## config.mk

```make
export PLATFORM = ihp-sg13g2
export DESIGN_NAME = oam_dma
export DESIGN_NICKNAME = d
export VERILOG_FILES = /design/src/rtl/oam_dma_pkg.sv /design/src/rtl/oam_dma_cycle_parity.sv /design/src/rtl/oam_dma.sv
export SDC_FILE = /design/constraint.sdc
export NUM_CORES = 1
export LEC_CHECK = 0
export BUFFER_PORTS_ARGS = -buffer_cell sg13g2_buf_2
export CORE_MARGIN = 20
export CORE_UTILIZATION = 30
export CTS_CLUSTER_SIZE = 8
export DETAILED_ROUTE_END_ITERATION = 8
export GPL_TIMING_DRIVEN = 0
export HOLD_SLACK_MARGIN = 0.12
export PLACE_DENSITY = 0.58
export SLEW_MARGIN = 20
export SYNTH_ARGS = -nofsm -noshare
export SYNTH_HDL_FRONTEND = slang
export SYNTH_SLANG_ARGS = --single-unit
```

## constraint.sdc

```tcl
create_clock -name i_clk -period 1.19 [get_ports i_clk]
set_input_delay 0.0595 -clock i_clk [delete_from_list [all_inputs] [get_ports i_clk]]
set_output_delay 0.0595 -clock i_clk [all_outputs]
set_load 0.01 [all_outputs]
```

## src/rtl/oam_dma_pkg.sv

```systemverilog
// Shared definitions for the sprite OAM DMA engine: FSM encoding, bus addresses
// and the read/write encoding of the system bus.
package oam_dma_pkg;

    typedef enum logic [2:0] {
        ST_IDLE  = 3'd0,
        ST_HALT  = 3'd1,
        ST_ALIGN = 3'd2,
        ST_READ  = 3'd3,
        ST_WRITE = 3'd4
    } state_e;

    localparam logic [15:0] DEF_TRIGGER_ADDRESS = 16'h4014;
    localparam logic [15:0] DEF_OAMDATA_ADDRESS = 16'h2004;

    localparam logic RW_READ  = 1'b1;
    localparam logic RW_WRITE = 1'b0;

endpackage

```

## src/rtl/oam_dma_cycle_parity.sv

```systemverilog
// Get/put cycle toggle: 0 = get (read slot), 1 = put (write slot).
// Advances once per enabled CPU cycle; shared with the DMC DMA path.
module oam_dma_cycle_parity (
    input  logic i_clk,
    input  logic i_reset,
    input  logic i_ce,
    output logic o_parity
);

    logic parity_q;

    always_ff @(posedge i_clk or posedge i_reset) begin
        if (i_reset)   parity_q <= 1'b0;
        else if (i_ce) parity_q <= ~parity_q;
    end

    assign o_parity = parity_q;

endmodule

```

## src/rtl/oam_dma.sv

```systemverilog
// Sprite OAM DMA: snoops CPU writes to the trigger address, halts the CPU and
// copies one 256-byte page to OAMDATA as alternating get/put bus cycles.
module oam_dma
    import oam_dma_pkg::*;
#(
    parameter logic [15:0] TRIGGER_ADDRESS = DEF_TRIGGER_ADDRESS,
    parameter logic [15:0] OAMDATA_ADDRESS = DEF_OAMDATA_ADDRESS
) (
    input  logic        i_clk,
    input  logic        i_reset,
    input  logic        i_ce,
    input  logic [15:0] i_cpu_address,
    input  logic [7:0]  i_cpu_data,
    input  logic        i_cpu_rw,
    input  logic [7:0]  i_bus_data,
    output logic        o_halt,
    output logic        o_bus_owner,
    output logic [15:0] o_address,
    output logic [7:0]  o_data,
    output logic        o_rw
);

    state_e     state_q, state_d;
    logic [7:0] page_q, page_d;
    logic [7:0] index_q, index_d;
    logic [7:0] latch_q, latch_d;
    logic       parity;

    oam_dma_cycle_parity u_parity (
        .i_clk    (i_clk),
        .i_reset  (i_reset),
        .i_ce     (i_ce),
        .o_parity (parity)
    );

    always_ff @(posedge i_clk or posedge i_reset) begin
        if (i_reset) begin
            state_q <= ST_IDLE;
            page_q  <= 8'h00;
            index_q <= 8'h00;
            latch_q <= 8'h00;
        end else begin
            state_q <= state_d;
            page_q  <= page_d;
            index_q <= index_d;
            latch_q <= latch_d;
        end
    end

    always_comb begin
        state_d     = state_q;
        page_d      = page_q;
        index_d     = index_q;
        latch_d     = latch_q;
        o_halt      = 1'b1;
        o_bus_owner = 1'b1;
        o_address   = OAMDATA_ADDRESS;
        o_rw        = RW_READ;
        o_data      = latch_q;

        unique case (state_q)
            ST_IDLE: begin
                o_halt      = 1'b0;
                o_bus_owner = 1'b0;
                o_address   = 16'h0000;
                if (i_ce && i_cpu_rw == RW_WRITE && i_cpu_address == TRIGGER_ADDRESS) begin
                    page_d  = i_cpu_data;
                    index_d = 8'h00;
                    state_d = ST_HALT;
                end
            end
            ST_HALT: begin
                // CPU still owns the bus this cycle; reads must land on get cycles
                o_bus_owner = 1'b0;
                o_address   = 16'h0000;
                if (i_ce) state_d = parity ? ST_READ : ST_ALIGN;
            end
            ST_ALIGN: begin
                if (i_ce) state_d = ST_READ;
            end
            ST_READ: begin
                o_address = {page_q, index_q};
                if (i_ce) begin
                    latch_d = i_bus_data;
                    state_d = ST_WRITE;
                end
            end
            ST_WRITE: begin
                o_rw = RW_WRITE;
                if (i_ce) begin
                    index_d = index_q + 8'd1;
                    state_d = (index_q == 8'hFF) ? ST_IDLE : ST_READ;
                end
            end
            default: state_d = ST_IDLE;
        endcase
    end

endmodule

```

==> results_dict.tcl, run 1 <==
set metrics [dict create \
    synth_most_common_cell "dfrbpq_1" \
    timing.fmax_ghz 0.888 \
    synth_common_cells "28 x dfrbpq_1, 14 x and2_1, 13 x nor2_1" \
    rrSetupSlack_ns 0.06 \
    drt-pass1-iter-count 3 \
    critPathCaptureType "register" \
    hold_start "i_ce" \
    crit_arrival_ns 1.20 \
    synth_fp_nets 169 \
    dieWidth_um 133 \
    overflow 0 \
    drt-total-wl_um 6230 \
    port_buffers 62 \
    top_layer_used "Metal3" \
    cp_top_family "simple AND/OR/NAND/NOR gates" \
    multi_input_area_sq_um 1040 \
    yosys.cell_types.count 26 \
    row_count 23 \
    cp-startpoint "state_q[2]$_DFFE_PP0P_" \
    fin_crit_ns 1.13 \
    cts-root-buf "buf_4" \
    slowest_delay_ns 0.22 \
    htree_levels 2 \
    cts_made_buffers 5 \
    synth_flop_cell "dfrbpq_1" \
    critPathSlowestCell "dfrbpq_2" \
    insertion_delay_ns 0.19 \
    syn_avg_cell_area_sq_um 19.5 \
    clk_pin_slew_worst_paths_ns 0.05 \
    register_area_sq_um 1380 \
    cp_num_cells 6 \
    viasPerCell 5.21 \
    clock_path_buffers 2 \
    worstHoldPathType "input pin to register" \
    drv_cap 0 \
    grt_pass1_vias 1369 \
    hpwl_um 4520 \
    dpl_cell_area_sq_um 3220 \
    crit_chain "nor3_2, and4_1, and4_1, buf_8, buf_8, mux2_2" \
    antenna_found_initial 0 \
    clock_skew_ns 0.00377 \
    vias 1230 \
    antenna_cells 0 \
    syn2layout_area_growth_pct 41.5 \
    taps 0 \
    power_density_nw_per_um2 808 \
    yosysWarnings 1 \
    dr_wl_metal3_um 2450 \
    drtIter0Drc 49 \
    status "finished, final reports clean" \
    final_util_pct 45.6 \
    p_leak_uw 0.298 \
    tightest_slew_ns 0.235 \
    reg2reg_depth 6 \
    nFillCells 492 \
    crit_type "register to register" \
    grt_start_max_net_pins 9 \
    wl_metal2_um 3790 \
    wl_metal4_um 0 \
    crit-reg2reg-launch "state_q[2]$_DFFE_PP0P_" \
    critPathBufInv 2 \
    grt_pass1_wl_um 9290 \
    fin_crit_sh_pct 94.7 \
    fp.dieArea_sq_um 17700 \
    final_max_slew_viol_count 0 \
    final-setup-viol-count 0 \
    synthTopCellsByArea "dfrbpq_1 53%, mux2_1 7.7%, and2_1 4.9%" \
    synth_cells 133 \
    core_area_sq_um 8050 \
    fp.dieH_um 133 \
    drive_above_1_share_pct 36.9 \
    cts_tree "done" \
    synth_top_area_share_pct 52.9 \
    clock-sinks 28 \
    routedWlPerCell_um 26.4 \
    grt_util_all_layers_pct 4.84 \
    cp_max_fo 7 \
    drv_fanout 0 \
    cp_data_required_time_ns 1.27 \
    gp_congestion 0.518 \
    peakVddDrop_uv 3960 \
    start_kind "register" \
    detail-route-antenna-nets 0 \
    ys_seq_elements 28 \
    syn-cell-area_sq_um 2590 \
    drcViolationCount 0 \
    hold_violations 0 \
    seq_area_frac_synth_pct 52.9 \
    initial_utilization_pct 32.2 \
    fin_nets 274 \
    yosysTopAreaCell "dfrbpq_1" \
    ios 63 \
    p_total_uw 2960 \
    relSlewSlack_pct 90.6 \
    design_area_sq_um 3670 \
    holdPathStages 4 \
]
==> per-stage QoR <==
step | hold WS [ns] | worst slack, ns | std cells | TNS (ns)
final | 0.200 | 0.0636 | 236 | 0
after global routing | 0.236 | -0.00350 | 236 | -0.00350
after CTS | 0.188 | -0.0117 | 235 | -0.0200
after detailed placement | 0.224 | -0.402 | 204 | -6.72
after global placement | 0.224 | -0.0155 | 195 | -0.118
after floorplan | 0.133 | 0.0633 | 133 | 0
==> layout by cell type, fill, tap and decap left out, drive strengths merged <==
cell / netlist / routed
a221oi: 1 / 1
xnor2: 1 / 1
o21ai: 5 / 5
xor2: 6 / 6
nor3: 3 / 3
and4: 4 / 4
nand4: 2 / 2
a21oi: 5 / 5
nand3: 4 / 4
inv: 9 / 9
nor2: 13 / 13
dfrbpq: 28 / 28
nand2: 7 / 7
and3: 1 / 1
dlygate4sd3: 0 / 18
nor4: 3 / 3
nor2b: 3 / 3
a21o: 1 / 1
nand3b: 1 / 1
mux2: 16 / 16
buf: 6 / 91
and2: 14 / 14
==> cell families (layout without fill, tap and decap cells) <==
logic type,Yosys count,count (layout),share of synthesized area [%]
xor gates and xnor gates,7,7,3.92
and+or+nand+nor,55,55,19.9
muxes,16,16,11.5
AOI/OAI and AO/OA,12,12,4.55
DFF,28,28,52.9
buffers and inverters,15,118,7.21
==> path summary, 6_finish.rpt <==
path                                                 end
setup / recovery                   page_q[7]$_DFFE_PP0P_
hold / removal                    state_q[2]$_DFFE_PP0P_
setup reg to reg                   page_q[7]$_DFFE_PP0P_
hold reg to reg            u_parity.o_parity$_DFFE_PP0P_
max in group asynchronous          o_data[1]$_DFFE_PP0P_
min in group asynchronous         state_q[0]$_DFFE_PP0P_
==> where the power goes <==
part	internal (uW)	switching (uW)
registers	1620	138
clock network	156	190
logic	460	399
==> repair_timing <==
item / CTS / global route
gates resized for setup: 16 / 2
endpoints found under the setup margin: 42 / 26
pin swaps: 4 / 4
hold buffers: 18 / 0
gates cloned: 0 / 0
hold endpoints to repair: 18 / 0
setup buffers: 9 / 3
==> flip-flops by register name, indices dropped and copies added, names as in the netlist <==
name / count
index_q: 8
o_data: 8
page_q: 8
state_q: 3
u_parity.o_parity: 1
==> routing by layer <==
layer | track usage [%] | up-vias
Metal3 | 6.57 | 0
Metal5 | 0 | -
Metal4 | 0 | 0
Metal1 | - | 682
Metal2 | 13.7 | 548
==> tightest hold or removal path, delay by kind of cell <==
family	cells	cell delay, ns
AOI/OAI and AO/OA	1	0.07
buffers and inverters	2	0.13
and+or+nand+nor	1	0.10
==> layout make-up <==
type / count / share of cell area, %
clock buffers: 5 / 1.98
flip-flops and latches: 28 / 37.5
multi-input cells: 90 / 28.3
plain buffers: 4 / 1.34
repair buffers: 100 / 29.5
inverters: 9 / 1.38
Power figures use the tool's default switching activity.
==> run 2, diff against run 1 <==
--- a/config.mk
+++ b/config.mk
@@ -12,7 +12,7 @@
 export DETAILED_ROUTE_END_ITERATION = 8
 export GPL_TIMING_DRIVEN = 0
 export HOLD_SLACK_MARGIN = 0.12
-export PLACE_DENSITY = 0.58
+export PLACE_DENSITY = 0.56
 export SLEW_MARGIN = 20
 export SYNTH_ARGS = -nofsm -noshare
 export SYNTH_HDL_FRONTEND = slang
==> constraint.sdc (replaced) <==
create_clock -name i_clk -period 1.3 [get_ports i_clk]
set_input_delay 0.065 -clock i_clk [delete_from_list [all_inputs] [get_ports i_clk]]
set_output_delay 0.065 -clock i_clk [all_outputs]
set_load 0.01 [all_outputs]
==> run 2 against run 1 <==
Sequential share of layout area is 0.14 points lower. Sequential power is 9% lower. Design area hardly changed. Largest cell class unchanged.
==> results_dict.tcl, run 2 (same netlist as run 1, synthesis figures left out) <==
set metrics [dict create \
    crit_chain "buf_16, nor3_2, and4_1, and4_1, buf_8, buf_16, buf_16, mux2_1" \
    fin_nets 268 \
    drv_cap 0 \
    final_common_cell "buf_2" \
    grt_start_max_net_pins 9 \
    worstHoldPathType "input pin to async pin" \
    rrSetupSlack_ns 0.07 \
    dp_cells 205 \
    register_area_sq_um 1370 \
    rsz0062_at_grt "true" \
    p_leak_uw 0.304 \
    path_common_cell "buf_16" \
    routedWlPerCell_um 26.9 \
    relSlewSlack_pct 90.3 \
    drt-pass1-iter-count 4 \
    critPathCaptureType "register" \
    netSwitchingFraction_pct 24.6 \
    clk_pin_slew_worst_paths_ns 0.05 \
    htree_levels 2 \
    fp.dieH_um 133 \
    crit_type "register to register" \
    sequentialPowerShare_pct 58.7 \
    vias 1204 \
    p_total_uw 2720 \
    ios 63 \
    drt-total-wl_um 6180 \
    drcViolationCount 0 \
    tightest_slew_ns 0.243 \
    drtIter0Drc 40 \
    grt_pass1_wl_um 8940 \
    overflow 0 \
    fin_crit_sh_pct 94.8 \
    start_kind "register" \
    final_util_pct 45.6 \
    initial_utilization_pct 32.2 \
    multi_input_area_sq_um 1050 \
    nFillCells 470 \
    endpoint "page_q[1]$_DFFE_PP0P_" \
    crit_arrival_ns 1.31 \
    clock-sinks 28 \
    crit-reg2reg-launch "state_q[2]$_DFFE_PP0P_" \
    row_count 23 \
    viasPerCell 5.23 \
    status "finished, final reports clean" \
    cts_made_buffers 5 \
    cp-startpoint "state_q[2]$_DFFE_PP0P_" \
    port_buffers 62 \
    critPathSlowestCell "dfrbpq_2" \
    drive_above_1_share_pct 37.0 \
    cp_data_required_time_ns 1.38 \
    insertion_delay_ns 0.20 \
    cp_max_fo 8 \
    grt_pass1_vias 1305 \
    final_max_slew_viol_count 0 \
    holdWs_ns 0.180 \
    dieWidth_um 133 \
    finalNonFillerCells 230 \
    grt_util_all_layers_pct 4.70 \
    cts_tree "done" \
    p_switching_uw 670 \
    taps 0 \
    combPwrFrac_pct 29.6 \
    pwr-share-clk_pct 11.8 \
    reg2reg_depth 8 \
    wl_metal4_um 73 \
    core_area_sq_um 8050 \
    antenna_found_initial 0 \
    gp_congestion 0.537 \
    r2r-end "page_q[1]$_DFFE_PP0P_" \
    p_int_uw 2050 \
    hold_violations 0 \
    clock_skew_ns 0.00433 \
    clock_path_buffers 2 \
    fp.dieArea_sq_um 17700 \
    final-setup-viol-count 0 \
    hpwl_um 4660 \
    setup_tns_ns 0 \
    fin_crit_ns 1.23 \
    peakVddDrop_uv 5100 \
    slowest_delay_ns 0.22 \
    syn2layout_area_growth_pct 41.6 \
    drv_fanout 0 \
    wl_metal2_um 3500 \
    final_cell_mix "66 x buf_2, 27 x dfrbpq_1, 17 x dlygate4sd3_1" \
    cts-root-buf "buf_4" \
    dr_wl_metal3_um 2610 \
    detail-route-antenna-nets 0 \
    antenna_cells 0 \
    timing.fmax_ghz 0.812 \
    power_density_nw_per_um2 741 \
]
==> run 2: cell count changes in the layout (fill, tap and decap cells not counted), sizes merged <==
cell         change
buf              -5
dlygate4sd3      -1
==> run 2: power groups by stage <==
stage | Combinational [uW] | Sequential [uW] | Clock, uW
2_1_floorplan | 407 | 1610 | 0
3_3_place_gp | 740 | 1600 | 0
3_5_place_dp | 753 | 1600 | 0
4_1_cts | 828 | 1590 | 335
5_1_grt | 885 | 1620 | 358
6_report | 805 | 1600 | 320
==> run 2: worst min path at each step <==
stage / end / cells past startpoint
2_1_floorplan: u_parity.o_parity$_DFFE_PP0P_ / 1
3_3_place_gp: page_q[5]$_DFFE_PP0P_ / 3
3_5_place_dp: page_q[5]$_DFFE_PP0P_ / 3
4_1_cts: page_q[6]$_DFFE_PP0P_ / 3
5_1_grt: page_q[6]$_DFFE_PP0P_ / 3
6_report: page_q[6]$_DFFE_PP0P_ / 3
==> run 2: through the flow <==
| stage | setup WS [ns] | cell area [sq um] |
|---|---|---|
| global placement | 0.0894 | 3160 |
| CTS | 0.00509 | 3650 |
| detailed placement | -0.294 | 3230 |
| global route | -0.0476 | 3670 |
| finish | 0.0680 | 3670 |
| floorplan | 0.173 | 2590 |
==> run 2: timing repair <==
item / in CTS / in global routing
pin swaps: 4 / 2
cloned: 0 / 0
hold buffers: 17 / 0
resized for setup: 8 / 6
endpoints found under the hold margin: 18 / 0
setup buffers: 4 / 0
setup endpoints to repair: 34 / 32
==> run 2: per-layer routing <==
metal   up-vias  track usage (%)  part of all wire, %
Metal5        -                0                    0
Metal4        0                0                  1.2
Metal3       11             7.19                   42
Metal2      526             12.2                   57
Metal1      667                -                    -
==> run 2: final cells by class <==
cell class                 count  area share (%)
multi-input combinational     90            28.5
inverter                       9            1.33
clock buffer                   5            1.98
timing repair buffer          93            28.3
sequential                    28            37.4
buffer                         5            2.52
==> run 2: worst max-delay path, delay by kind of cell (launching register included) <==
family	cells	cell delay [ns]
flops	1	0.22
buf+inv	4	0.32
simple gates	3	0.43
mux	1	0.16
